**config.mk**
```make
export PLATFORM = asap7
export DESIGN_NAME = program_loader
export DESIGN_NICKNAME = d
export VERILOG_FILES = /design/src/rtl/program_loader_pkg.sv /design/src/rtl/program_loader_counter.sv /design/src/rtl/program_loader.sv
export SDC_FILE = /design/constraint.sdc
export NUM_CORES = 1
export LEC_CHECK = 0
export BUFFER_PORTS_ARGS = -buffer_cell BUFx2_ASAP7_75t_R
export CAP_MARGIN = 20
export CORE_AREA = 2 2 12.5 12.7
export CORNER = BC
export CTS_CLUSTER_DIAMETER = 10
export DETAILED_ROUTE_END_ITERATION = 12
export DIE_AREA = 0 0 14.5 14.7
export PLACE_DENSITY = 0.94
export SYNTH_ARGS = -nofsm -noshare
export SYNTH_HDL_FRONTEND = slang
export SYNTH_SLANG_ARGS = --single-unit
```
**constraint.sdc**
```tcl
# times in ps, capacitances in fF
create_clock -name clk_i -period 410 [get_ports clk_i]
set_input_delay 20.5 -clock clk_i [delete_from_list [all_inputs] [get_ports clk_i]]
set_output_delay 20.5 -clock clk_i [all_outputs]
set_load 1 [all_outputs]
```
**src/rtl/program_loader_pkg.sv**
```systemverilog
// ---------------------------------------------------------------------------
// program_loader_pkg
// Shared definitions for the program-memory loader slice.
//   REG_WIDTH  : instruction/data word width used as the DATA_W default
//   ADDR_WIDTH : program-memory address width used as the ADDR_W default
//   ldState_t  : loader FSM state encoding
// ---------------------------------------------------------------------------
package program_loader_pkg;

   localparam int REG_WIDTH  = 16;
   localparam int ADDR_WIDTH = 8;

   typedef enum logic [1:0] {
      LD_IDLE  = 2'd0,
      LD_RECV  = 2'd1,
      LD_WRITE = 2'd2,
      LD_DONE  = 2'd3
   } ldState_t;

endpackage

```
**src/rtl/program_loader_counter.sv**
```systemverilog
// ---------------------------------------------------------------------------
// load_counter
// Word counter for a program load. It counts the words written so far and
// flags when the word currently being written is the last one.
// Ports:
//   clk_i      : system clock
//   reset_i    : synchronous active-high reset, clears the count
//   clear_i    : synchronous clear at the start of a new load
//   inc_i      : advance the count by one
//   length_i   : latched load length the count is compared against
//   count_o    : words written in the current/last load
//   terminal_o : high when count_o + 1 equals length_i
// ---------------------------------------------------------------------------
module load_counter #(
   parameter int CNT_W = 9
) (
   input  logic             clk_i,
   input  logic             reset_i,
   input  logic             clear_i,
   input  logic             inc_i,
   input  logic [CNT_W-1:0] length_i,
   output logic [CNT_W-1:0] count_o,
   output logic             terminal_o
);

   logic [CNT_W-1:0] count_q;
   logic [CNT_W-1:0] count_d;

   // Clear wins over increment so a fresh load always starts from zero.
   always_comb begin
      count_d = count_q;
      if (clear_i) begin
         count_d = '0;
      end else if (inc_i) begin
         count_d = count_q + CNT_W'(1);
      end
   end

   // The count register itself; reset brings it back to zero.
   always_ff @(posedge clk_i) begin
      if (reset_i) begin
         count_q <= '0;
      end else begin
         count_q <= count_d;
      end
   end

   // The counter is one bit wider than the address, so a full 256-word load
   // can reach its terminal value without the sum overflowing.
   assign terminal_o = ((count_q + CNT_W'(1)) == length_i);
   assign count_o    = count_q;

endmodule

```
**src/rtl/program_loader.sv**
```systemverilog
// ---------------------------------------------------------------------------
// program_loader
// Writer side of the program-memory interface. It accepts instruction words
// over a valid/ready handshake and writes them to consecutive RAM addresses
// starting at a base address. It also keeps a word count and a running
// checksum so the host can confirm that the load is complete.
// Ports:
//   clk_i, reset_i   : clock and synchronous active-high reset
//   start_i          : begin a load (honoured only when idle)
//   base_addr_i      : first RAM address, latched on start
//   length_i         : number of words 0..2^ADDR_W, latched on start
//   abort_i          : cancel an in-progress load
//   in_data_i        : instruction word from the host
//   in_valid_i       : host word valid
//   in_ready_o       : loader can take a word this cycle
//   mem_addr_o       : RAM write address (qualify with mem_wren_o)
//   mem_data_o       : RAM write data (qualify with mem_wren_o)
//   mem_wren_o       : one-cycle write strobe per word
//   busy_o           : high whenever the loader is not idle
//   done_o           : one-cycle pulse on normal completion
//   word_count_o     : words written in the current/last load
//   checksum_o       : sum of the written words modulo 2^DATA_W
// ---------------------------------------------------------------------------
module program_loader
   import program_loader_pkg::*;
#(
   parameter int DATA_W = REG_WIDTH,
   parameter int ADDR_W = ADDR_WIDTH
) (
   input  logic              clk_i,
   input  logic              reset_i,
   input  logic              start_i,
   input  logic [ADDR_W-1:0] base_addr_i,
   input  logic [ADDR_W:0]   length_i,
   input  logic              abort_i,
   input  logic [DATA_W-1:0] in_data_i,
   input  logic              in_valid_i,
   output logic              in_ready_o,
   output logic [ADDR_W-1:0] mem_addr_o,
   output logic [DATA_W-1:0] mem_data_o,
   output logic              mem_wren_o,
   output logic              busy_o,
   output logic              done_o,
   output logic [ADDR_W:0]   word_count_o,
   output logic [DATA_W-1:0] checksum_o
);

   ldState_t          state_q;
   logic [ADDR_W-1:0] baseAddr_q;
   logic [ADDR_W:0]   length_q;
   logic [DATA_W-1:0] word_q;
   logic [ADDR_W-1:0] memAddr_q;
   logic [DATA_W-1:0] checksum_q;

   logic              startAccept;
   logic              writeCommit;
   logic              lastWord;
   logic [ADDR_W:0]   wordCount;

   // A start is only taken when idle; a write only commits if it is not
   // being cancelled in the same cycle, so an aborted word leaves the count
   // and checksum exactly where they were.
   assign startAccept = (state_q == LD_IDLE) && start_i;
   assign writeCommit = (state_q == LD_WRITE) && !abort_i;

   // Word counter shared by the word_count output and the address generator.
   load_counter #(
      .CNT_W (ADDR_W + 1)
   ) u_counter (
      .clk_i      (clk_i),
      .reset_i    (reset_i),
      .clear_i    (startAccept),
      .inc_i      (writeCommit),
      .length_i   (length_q),
      .count_o    (wordCount),
      .terminal_o (lastWord)
   );

   // Main loader FSM together with the word register, the write address and
   // the checksum accumulator. The address and data are captured when a word
   // is accepted, so they are stable for the whole WRITE cycle and simply
   // hold their last values afterwards. The address add is done at the
   // address width, which makes it wrap past the top of memory naturally.
   always_ff @(posedge clk_i) begin
      if (reset_i) begin
         state_q    <= LD_IDLE;
         baseAddr_q <= '0;
         length_q   <= '0;
         word_q     <= '0;
         memAddr_q  <= '0;
         checksum_q <= '0;
      end else begin
         case (state_q)
            LD_IDLE: begin
               if (start_i) begin
                  baseAddr_q <= base_addr_i;
                  length_q   <= length_i;
                  checksum_q <= '0;
                  state_q    <= (length_i == '0) ? LD_DONE : LD_RECV;
               end
            end
            LD_RECV: begin
               if (abort_i) begin
                  state_q <= LD_IDLE;
               end else if (in_valid_i) begin
                  word_q    <= in_data_i;
                  memAddr_q <= baseAddr_q + wordCount[ADDR_W-1:0];
                  state_q   <= LD_WRITE;
               end
            end
            LD_WRITE: begin
               if (abort_i) begin
                  state_q <= LD_IDLE;
               end else begin
                  checksum_q <= checksum_q + word_q;
                  state_q    <= lastWord ? LD_DONE : LD_RECV;
               end
            end
            LD_DONE: begin
               state_q <= LD_IDLE;
            end
            default: begin
               state_q <= LD_IDLE;
            end
         endcase
      end
   end

   // Status outputs decode straight from the state register. Ready and the
   // write strobe are additionally gated by abort so that a cancelled cycle
   // neither accepts nor writes a word.
   assign in_ready_o   = (state_q == LD_RECV) && !abort_i;
   assign mem_wren_o   = writeCommit;
   assign busy_o       = (state_q != LD_IDLE);
   assign done_o       = (state_q == LD_DONE);
   assign mem_addr_o   = memAddr_q;
   assign mem_data_o   = word_q;
   assign word_count_o = wordCount;
   assign checksum_o   = checksum_q;

endmodule
```
# Word level (Yosys, flattened, before mapping)

Cells that the tools add are included.

Add/sub/neg operators: 3
Multipliers: 0
Div/mod/pow operators: 0
$lt $le $gt $ge: 0
Equal/unequal tests: 7
Shift operators: 0
Muxes and demuxes: 10
Bitwise gates (word level): 1
Reductions and logical operators: 13

Operators by type and width:

| cell                                                                   | number |
|---|---|
| 16-bit 2-to-1 mux                                                      | 2 |
| 16-bit case mux with 2 select lines                                    | 1 |
| 16-bit adder                                                           | 1 |
| 2-bit 2-to-1 mux                                                       | 6 |
| 9-bit by 1-bit adder with 9-bit output (second input constant)         | 1 |
| 9-bit equality test                                                    | 1 |
| 9-bit logical NOT                                                      | 1 |
| 8-bit adder                                                            | 1 |
| 2-bit case mux with 4 select lines                                     | 1 |
| 3-bit AND reduction                                                    | 2 |
| 2-bit equality test (second input constant)                            | 2 |
| 2-bit inequality test (second input constant)                          | 2 |
| 2-bit AND reduction                                                    | 2 |
| 2-bit nonzero test                                                     | 2 |
| 1-bit logical AND                                                      | 3 |
| 3-bit inequality test (second input constant)                          | 1 |
| 2-bit by 1-bit equality test with 1-bit output (second input constant) | 1 |
| 2-bit logical NOT                                                      | 1 |
| 2-bit OR reduction                                                     | 1 |
| 1-bit logical NOT                                                      | 1 |
| 1-bit NOT                                                              | 1 |

Register bits after elaboration: 68
Latch bits: 0
Memory bits (writable): 0
ROM bits: 0
Bits of input ports: 38
Output and inout bits: 53
Logic and storage cells: 41
Memories: 0

# Logic depth before layout (Yosys ltp)

Gate-level depths: netlist of the first run.

Word-level depth: 5
Gate-level depth with buffers: 11
Mapped depth without buffers: 10

# Cells and area by module

Synthesis of the first run repeated with hierarchy kept, for this count alone.

Cells, all modules: 528
Area, all modules: 65.362 µm²

By module, submodules not included:

| module         | instances | cells each | area an instance (µm²) | seq. area each (µm²) |
|---|---|---|---|---|
| program_loader | 1         | 454        | 55.637                 | 17.204 |
| load_counter   | 1         | 74         | 9.725                  | 2.624 |

# Worst setup path before layout of the first run

Ideal clock, no wire load.

Kind: register -> register
Start point: register u_counter.count_q[1], in the netlist u_counter.count_o[1]
End point: register memAddr_q[7], in the netlist mem_addr_o[7]
Library setup time: 15.2 ps
Arrival time: 232.5 ps
Data required time: 394.8 ps
Path slack: 162.3 ps
Cell stages (with the launch flop): 11
Buffers on the path: 0
Clock period less this slack: 247.7 ps
Path through: DFFHQNx1 > INVx1 > FAx1 > INVx1 > FAx1 > MAJx2 > MAJx2 > MAJx2 > MAJx2 > XNOR2x2 > OA211x2

Cells in the longest elaborated chain, start to end: 1

RTL lines:

| element                | line                         | text |
|---|---|---|
| start, declared        | program_loader_counter.sv:26 | `logic [CNT_W-1:0] count_q;` |
| start signal, assigned | program_loader_counter.sv:44 | `count_q <= count_d;` |
| 8-bit adder            | program_loader.sv:107        | `memAddr_q <= baseAddr_q + wordCount[ADDR_W-1:0];` |
| end signal, assigned   | program_loader.sv:107        |  |
| end, declared          | program_loader.sv:52         | `logic [ADDR_W-1:0] memAddr_q;` |

Every way passes these cells.
A chain may end at the register's enable or synchronous reset.

# Worst setup path after layout of the first run

Start point: register state_q[0]
End point: output mem_wren_o

Cells in the longest elaborated chain, start to end: 2

RTL lines:

| element                | line                  | text |
|---|---|---|
| start, declared        | program_loader.sv:48  | `ldState_t state_q;` |
| start signal, assigned | program_loader.sv:99  | `state_q <= (length_i == '0) ? LD_DONE : LD_RECV;` |
| start signal, assigned | program_loader.sv:116 | `state_q <= lastWord ? LD_DONE : LD_RECV;` |
| 2-bit equality test    | program_loader.sv:64  | `assign writeCommit = (state_q == LD_WRITE) && !abort_i;` |
| 1-bit logical AND      | program_loader.sv:64  |  |
| end, declared          | program_loader.sv:41  | `output logic mem_wren_o,` |

Every way passes these cells.

==> impl_metrics.env, run 1 <==
export IMPL_wire_per_inst_um=2.03
export IMPL_path_cells="INVx1 -> OR3x1 -> INVx1 -> BUFx2"
export IMPL_rsz0062_at_grt="false"
export IMPL_start_util_pct=59.5
export IMPL_cts_root_buffer="BUFx2"
export IMPL_cap_violations=0
export IMPL_num_vias=5222
export IMPL_dr_pass1_iters=4
export IMPL_grt_max_degree=31
export IMPL_die_h_um=14.7
export IMPL_n_antenna_cell=0
export IMPL_max_stage_delay_ps=85
export IMPL_slew_viol_final=0
export IMPL_syn_nets=574
export IMPL_yosysTopAreaCell="DFFHQNx1"
export IMPL_rows=39
export IMPL_area_growth_syn_to_layout_pct=17.2
export IMPL_cpMostUsedCell="INVx1"
export IMPL_n_fill_cell=497
export IMPL_fin_util_pct=69.7
export IMPL_critPathRequiredTime_ps=390
export IMPL_hold_path_class="in2reg"
export IMPL_ctsResizeCount=0
export IMPL_overflow=0
export IMPL_worstSetupPathType="reg2out"
export IMPL_leakage_nw=52.0
export IMPL_routed_via_density=7.13
export IMPL_htreeDepth=3
export IMPL_syn_inst=532
export IMPL_syn_avg_cell_area_um2=0.123
export IMPL_grt_usage_pct=8.33
export IMPL_hold_viol=0
export IMPL_slew_limit_headroom_pct=51.1
export IMPL_crit_path_end_kind="output pin"
export IMPL_skew_ps=3.85
export IMPL_die_width_um=14.5
export IMPL_portBuffers=90
export IMPL_tns_ps=0
export IMPL_grt_pass1_wl_um=2320
export IMPL_critical_path_max_fanout=26
export IMPL_ys_types=37
export IMPL_routed_wl_um=1480
export IMPL_ys_seq_area_share_pct=30.4
export IMPL_drt_initial_drc_count=122
export IMPL_clock_path_buffers=2
export IMPL_cts_sinks=68
export IMPL_worst_slew_pin_slew_ps=156
export IMPL_io_pins=91
export IMPL_setup_viol=0
export IMPL_arrival_ps=303
export IMPL_die_area_um2=213
export IMPL_critPathBufInv=3
export IMPL_yosysWarnings=1
export IMPL_cts_buffers=9
export IMPL_fmax_ghz=3.09
export IMPL_cts_tree="done"
export IMPL_final_antenna_net_count=0
export IMPL_clk_pin_slew_ps=25
export IMPL_status="complete, no violations"
export IMPL_vdd_ir_drop_max_mv=2.81
export IMPL_critPathTopFamily="buffers and inverters"
export IMPL_yosys_top_cells_area="DFFHQNx1 (30%), OA211x2 (8.6%), INVx1 (5.2%), XNOR2x2 (5.2%), XOR2x2 (4.9%)"
export IMPL_synth_ff_latch_count=68
export IMPL_coreArea_um2=110
export IMPL_cellPowerDensity_mw_per_mm2=6950
export IMPL_synth_area_um2=65.3
export IMPL_drcViolationCount=0
export IMPL_synth_top_area_share_pct=30.4
export IMPL_finalCritPeriodShare_pct=78.8
export IMPL_grt_pass1_vias=4875
export IMPL_start_kind="flip-flop"
export IMPL_dp_hpwl_um=1100
export IMPL_slowest_stage="INVx1"
export IMPL_clk_latency_ps=47
export IMPL_fin_crit_ps=323
export IMPL_nNetsFinal=692
export IMPL_drive_above_1_share_pct=50.3
export IMPL_place_congestion=0.559
## metrics by stage
stage / instance area [µm²] / power, mW / worst slack, ps / hold WS, ps / cells
global placement: 71.5 / 0.385 / 119 / 43.0 / 665
detailed placement: 71.5 / 0.386 / 112 / 43.1 / 665
floorplan: 65.3 / 0.367 / 162 / 26.5 / 532
finish: 76.5 / 0.532 / 86.9 / 3.29 / 732
CTS: 75.3 / 0.527 / 91.2 / 0.783 / 716
global route: 76.5 / 0.545 / 78.5 / 0.128 / 732
## state kept, by name (all words and copies together), names as in the netlist
| name | flops |
|---|---|
| baseAddr_q | 8 |
| mem_data_o | 16 |
| state_q | 2 |
| length_q | 9 |
| u_counter.count_o | 9 |
| mem_addr_o | 8 |
| checksum_o | 16 |
## cells by family after synthesis
logic type / share of synthesized area [%]
buf+inv: 9.58
fa+ha+maj: 4.87
xor+xnor: 10.6
flops: 30.4
simple gates: 20.6
compound gates: 24.0
## cell usage after synthesis
| library cell | instances |
|---|---|
| OA31x2 | 4 |
| OA22x2 | 1 |
| AOI22x1 | 1 |
| AOI211x1 | 4 |
| AO221x1 | 4 |
| OA21x2 | 20 |
| OR5x1 | 1 |
| OR2x2 | 17 |
| MAJx2 | 18 |
| OR4x2 | 2 |
| BUFx2 | 34 |
| AND2x2 | 12 |
| BUFx3 | 3 |
| NAND3x1 | 1 |
| NOR2x1 | 19 |
| FAx1 | 4 |
| BUFx6f | 1 |
| OA211x2 | 48 |
| AND3x1 | 23 |
| AND4x1 | 7 |
| AOI21x1 | 9 |
| AO211x2 | 1 |
| XNOR2x1 | 2 |
| XNOR2x2 | 21 |
| NAND2x2 | 1 |
| OR3x1 | 22 |
| OA222x2 | 1 |
| AO21x1 | 35 |
| NAND2x1 | 29 |
| NOR3x1 | 1 |
| DFFHQNx1 | 68 |
| XOR2x2 | 20 |
| OR3x2 | 3 |
| AO32x1 | 2 |
| OAI21x1 | 7 |
| INVx1 | 77 |
| OR4x1 | 9 |
## tightest hold or removal path, stage by stage
cell,delay (ps)
BUFx2,10
BUFx2,12
OA211x2,21
## cells in the final DEF (no fill, tap or decap), types with 7 or more instances in the layout
cell type / netlist / final
DFFHQNx1: 68 / 68
OA211x2: 48 / 48
MAJx2: 18 / 18
BUFx2: 34 / 153
AO21x1: 35 / 35
OA21x2: 20 / 20
OR3x1: 22 / 22
AND3x1: 23 / 23
NAND2x1: 29 / 29
AND4x1: 7 / 7
OAI21x1: 7 / 7
XOR2x2: 20 / 20
INVx1: 77 / 77
NOR2x1: 19 / 19
OR4x1: 9 / 9
AOI21x1: 9 / 9
AND2x2: 12 / 12
XNOR2x2: 21 / 21
OR2x2: 17 / 17
## routing by layer
layer / part of all wire [%] / track usage [%] / routed length [µm]
M2: 34 / 17.0 / 502
M7: 0 / 0 / 0
M4: 12 / 3.45 / 181
M6: 0 / 0 / 0
M3: 48 / 16.6 / 719
M5: 5.4 / 3.62 / 80
## power by group
| part | internal [mW] | switching [mW] |
|---|---|---|
| clock | 0.0540 | 0.0894 |
| combinational | 0.0624 | 0.0503 |
| sequential | 0.264 | 0.0114 |
## final timing paths
| path | start | to | slack [ps] | depth (start not counted) |
|---|---|---|---|---|
| setup / recovery | state_q[0] | mem_wren_o | 87 | 4 |
| hold / removal | in_data_i[7] | mem_data_o[7] | 3 | 3 |
| setup reg to reg | state_q[0] | checksum_o[12] | 109 | 6 |
| hold reg to reg | checksum_o[1] | checksum_o[1] | 56 | 2 |
## cell type report
class / instances / area (µm²) / share of cell area (%)
multi-input combinational: 349 / 39.2 / 51.2
clock buffer: 14 / 1.15 / 1.51
sequential: 68 / 19.8 / 25.9
inverter: 77 / 3.37 / 4.40
clock inverter: 1 / 0.0729 / 0.0953
timing repair buffer: 145 / 10.6 / 13.9
tap: 78 / 2.27 / 2.97
## repair_timing
action,4_1_cts,5_1_grt
setup buffers,0,0
endpoints found under the hold margin,36,16
hold buffers,36,16
No activity file was read; power rests on OpenSTA's default activity.
==> inputs of run 2 (changes only) <==
Settings changed: CORE_AREA 2 2 12.5 12.7 to 2 2 12.9 13.1, DIE_AREA 0 0 14.5 14.7 to 0 0 14.9 15.1, PLACE_DENSITY 0.94 to 0.88.
Clock period 410 ps to 300 ps, I/O delays scaled along.
==> run 2 against run 1 <==
  * Clock-buffer cell count grew 1
  * First-iteration DRC count shrank 9.8%
  * Power grew 49%
  * Clock power grew 78%
  * Final cell count grew 3.3%
  * Via count grew 0.27%
  * Worst setup slack lost 52 ps
  * Worst hold slack gained 6.7 ps
  * Critical endpoint unchanged
  * Largest power group unchanged
==> impl_metrics.env, run 2 (synthesized netlist as in run 1, its figures left out) <==
export IMPL_grt_pass1_vias=5073
export IMPL_area_growth_syn_to_layout_pct=20.7
export IMPL_drive_above_1_share_pct=51.9
export IMPL_fin_ws_ps=35.0
export IMPL_place_congestion=0.568
export IMPL_leakage_nw=53.8
export IMPL_gr_usage_m2_pct=16.0
export IMPL_finalCritPeriodShare_pct=88.3
export IMPL_critPathTopFamily="buffers and inverters"
export IMPL_crit_start="state_q[0]"
export IMPL_final_antenna_net_count=0
export IMPL_r2r_start="u_counter.count_o[0]"
export IMPL_hp_start="base_addr_i[5]"
export IMPL_ctsResizeCount=0
export IMPL_critPathBufInv=4
export IMPL_status="complete, no violations"
export IMPL_mostFrequentLayoutCells="BUFx2 (162), INVx1 (77), DFFHQNx1 (68), OA211x2 (48), AO21x1 (35)"
export IMPL_hold_path_class="in2reg"
export IMPL_path_cells="INVx1 -> OR3x1 -> INVx1 -> BUFx3 -> BUFx2"
export IMPL_m4_usage_pct=3.45
export IMPL_nNetsFinal=714
export IMPL_start_kind="flip-flop"
export IMPL_n_fill_cell=580
export IMPL_layout_commonest_cell="BUFx2"
export IMPL_rsz0062_at_grt="false"
export IMPL_num_vias=5236
export IMPL_grt_usage_pct=8.22
export IMPL_rows=40
export IMPL_setup_viol=0
export IMPL_clk_latency_ps=48
export IMPL_worst_slew_pin_slew_ps=121
export IMPL_overflow=0
export IMPL_slew_viol_final=0
export IMPL_crit_path_end_kind="output pin"
export IMPL_portBuffers=90
export IMPL_critical_path_max_fanout=21
export IMPL_dr_pass1_iters=4
export IMPL_n_antenna_cell=0
export IMPL_max_stage_delay_ps=55
export IMPL_dp_hpwl_um=1120
export IMPL_slowest_stage="DFFHQNx1"
export IMPL_grt_max_degree=38
export IMPL_drcViolationCount=0
export IMPL_grt_most_used_layer="M3"
export IMPL_worstSetupPathType="reg2out"
export IMPL_critPathRequiredTime_ps=285
export IMPL_grt_util_m3_pct=17.6
export IMPL_start_util_pct=56.0
export IMPL_wire_per_inst_um=2.03
export IMPL_cap_violations=0
export IMPL_fin_crit_ps=265
export IMPL_grt_pass1_wl_um=2430
export IMPL_vdd_ir_drop_max_mv=5.46
export IMPL_coreArea_um2=117
export IMPL_cts_buffers=9
export IMPL_arrival_ps=250
export IMPL_regArea_um2=19.8
export IMPL_cts_tree="done"
export IMPL_hold_viol=0
export IMPL_routed_wl_um=1530
export IMPL_cpMostUsedCell="INVx1"
export IMPL_drt_initial_drc_count=110
export IMPL_skew_ps=2.83
export IMPL_slew_limit_headroom_pct=62.3
export IMPL_die_area_um2=225
export IMPL_routed_via_density=6.93
export IMPL_clk_pin_slew_ps=17
export IMPL_fmax_ghz=3.77
export IMPL_htreeDepth=3
export IMPL_place_ws_ps=39.9
export IMPL_die_width_um=14.9
export IMPL_io_pins=91
export IMPL_tns_ps=0
export IMPL_die_h_um=15.1
export IMPL_multi_input_area_um2=39.2
export IMPL_cts_root_buffer="BUFx4"
export IMPL_cts_sinks=68
export IMPL_clock_path_buffers=2
export IMPL_cellPowerDensity_mw_per_mm2=10100
## run 2: cell types whose count changed in the layout (fill, tap and decap cells not counted)
| cell | before | now |
|---|---|---|
| BUFx4f | 3 | 4 |
| BUFx3 | 3 | 4 |
| BUFx12 | 0 | 1 |
| BUFx4 | 0 | 9 |
| BUFx6f | 0 | 2 |
| BUFx2 | 153 | 162 |
| INVx3 | 1 | 0 |
## run 2: worst reg2reg max path: stages (launching register included)
cell and delay (ps):
DFFHQNx1 41, BUFx3 22, OR4x2 43, OR3x2 34, XNOR2x1 17, OR4x1 28
OR5x1 31, AND3x1 14, AOI211x1 10, BUFx2 16
## run 2: stage by stage
stage	area [µm²]	cells	total power [mW]	hold WS, ps	utilization (%)
2_1_floorplan	65.3	532	0.502	21.0	-
3_3_place_gp	71.9	670	0.528	37.5	61.7
3_5_place_dp	71.9	670	0.530	37.6	61.7
4_1_cts	78.8	756	0.793	7.53	67.6
5_1_grt	78.8	756	0.812	7.59	67.6
6_report	78.8	756	0.794	10.0	67.6
## run 2: area by class of cell
| class | instances | share of cell area [%] |
|---|---|---|
| multi-input cells | 349 | 49.7 |
| clock buffers | 15 | 2.15 |
| inverters | 77 | 4.27 |
| flip-flops and latches | 68 | 25.2 |
| well taps | 80 | 2.96 |
| repair buffers | 167 | 15.7 |
## run 2: power breakdown
part / internal, mW / switching [mW] / total [mW]
logic: 0.0905 / 0.0712 / 0.162
clock network: 0.130 / 0.125 / 0.255
registers: 0.362 / 0.0153 / 0.378
## run 2: path summary, 6_finish.rpt
path	cells after the start	slack, ps	end
max	5	35	mem_wren_o
min	4	10	baseAddr_q[5]
max reg2reg	9	37	state_q[1]
min reg2reg	2	56	checksum_o[1]
## run 2: what timing repair did
action,4_1_cts,5_1_grt
setup buffers,0,0
setup endpoints to repair,0,0
hold endpoints to repair,38,0
hold buffers,71,0
## run 2: per-layer routing
metal	wire, µm	part of all wire, %	up-vias
M7	0	0	-
M6	0	0	0
M5	66	4.3	0
M4	182	12	71
M3	784	51	345
M2	501	33	2750
M1	-	-	2070
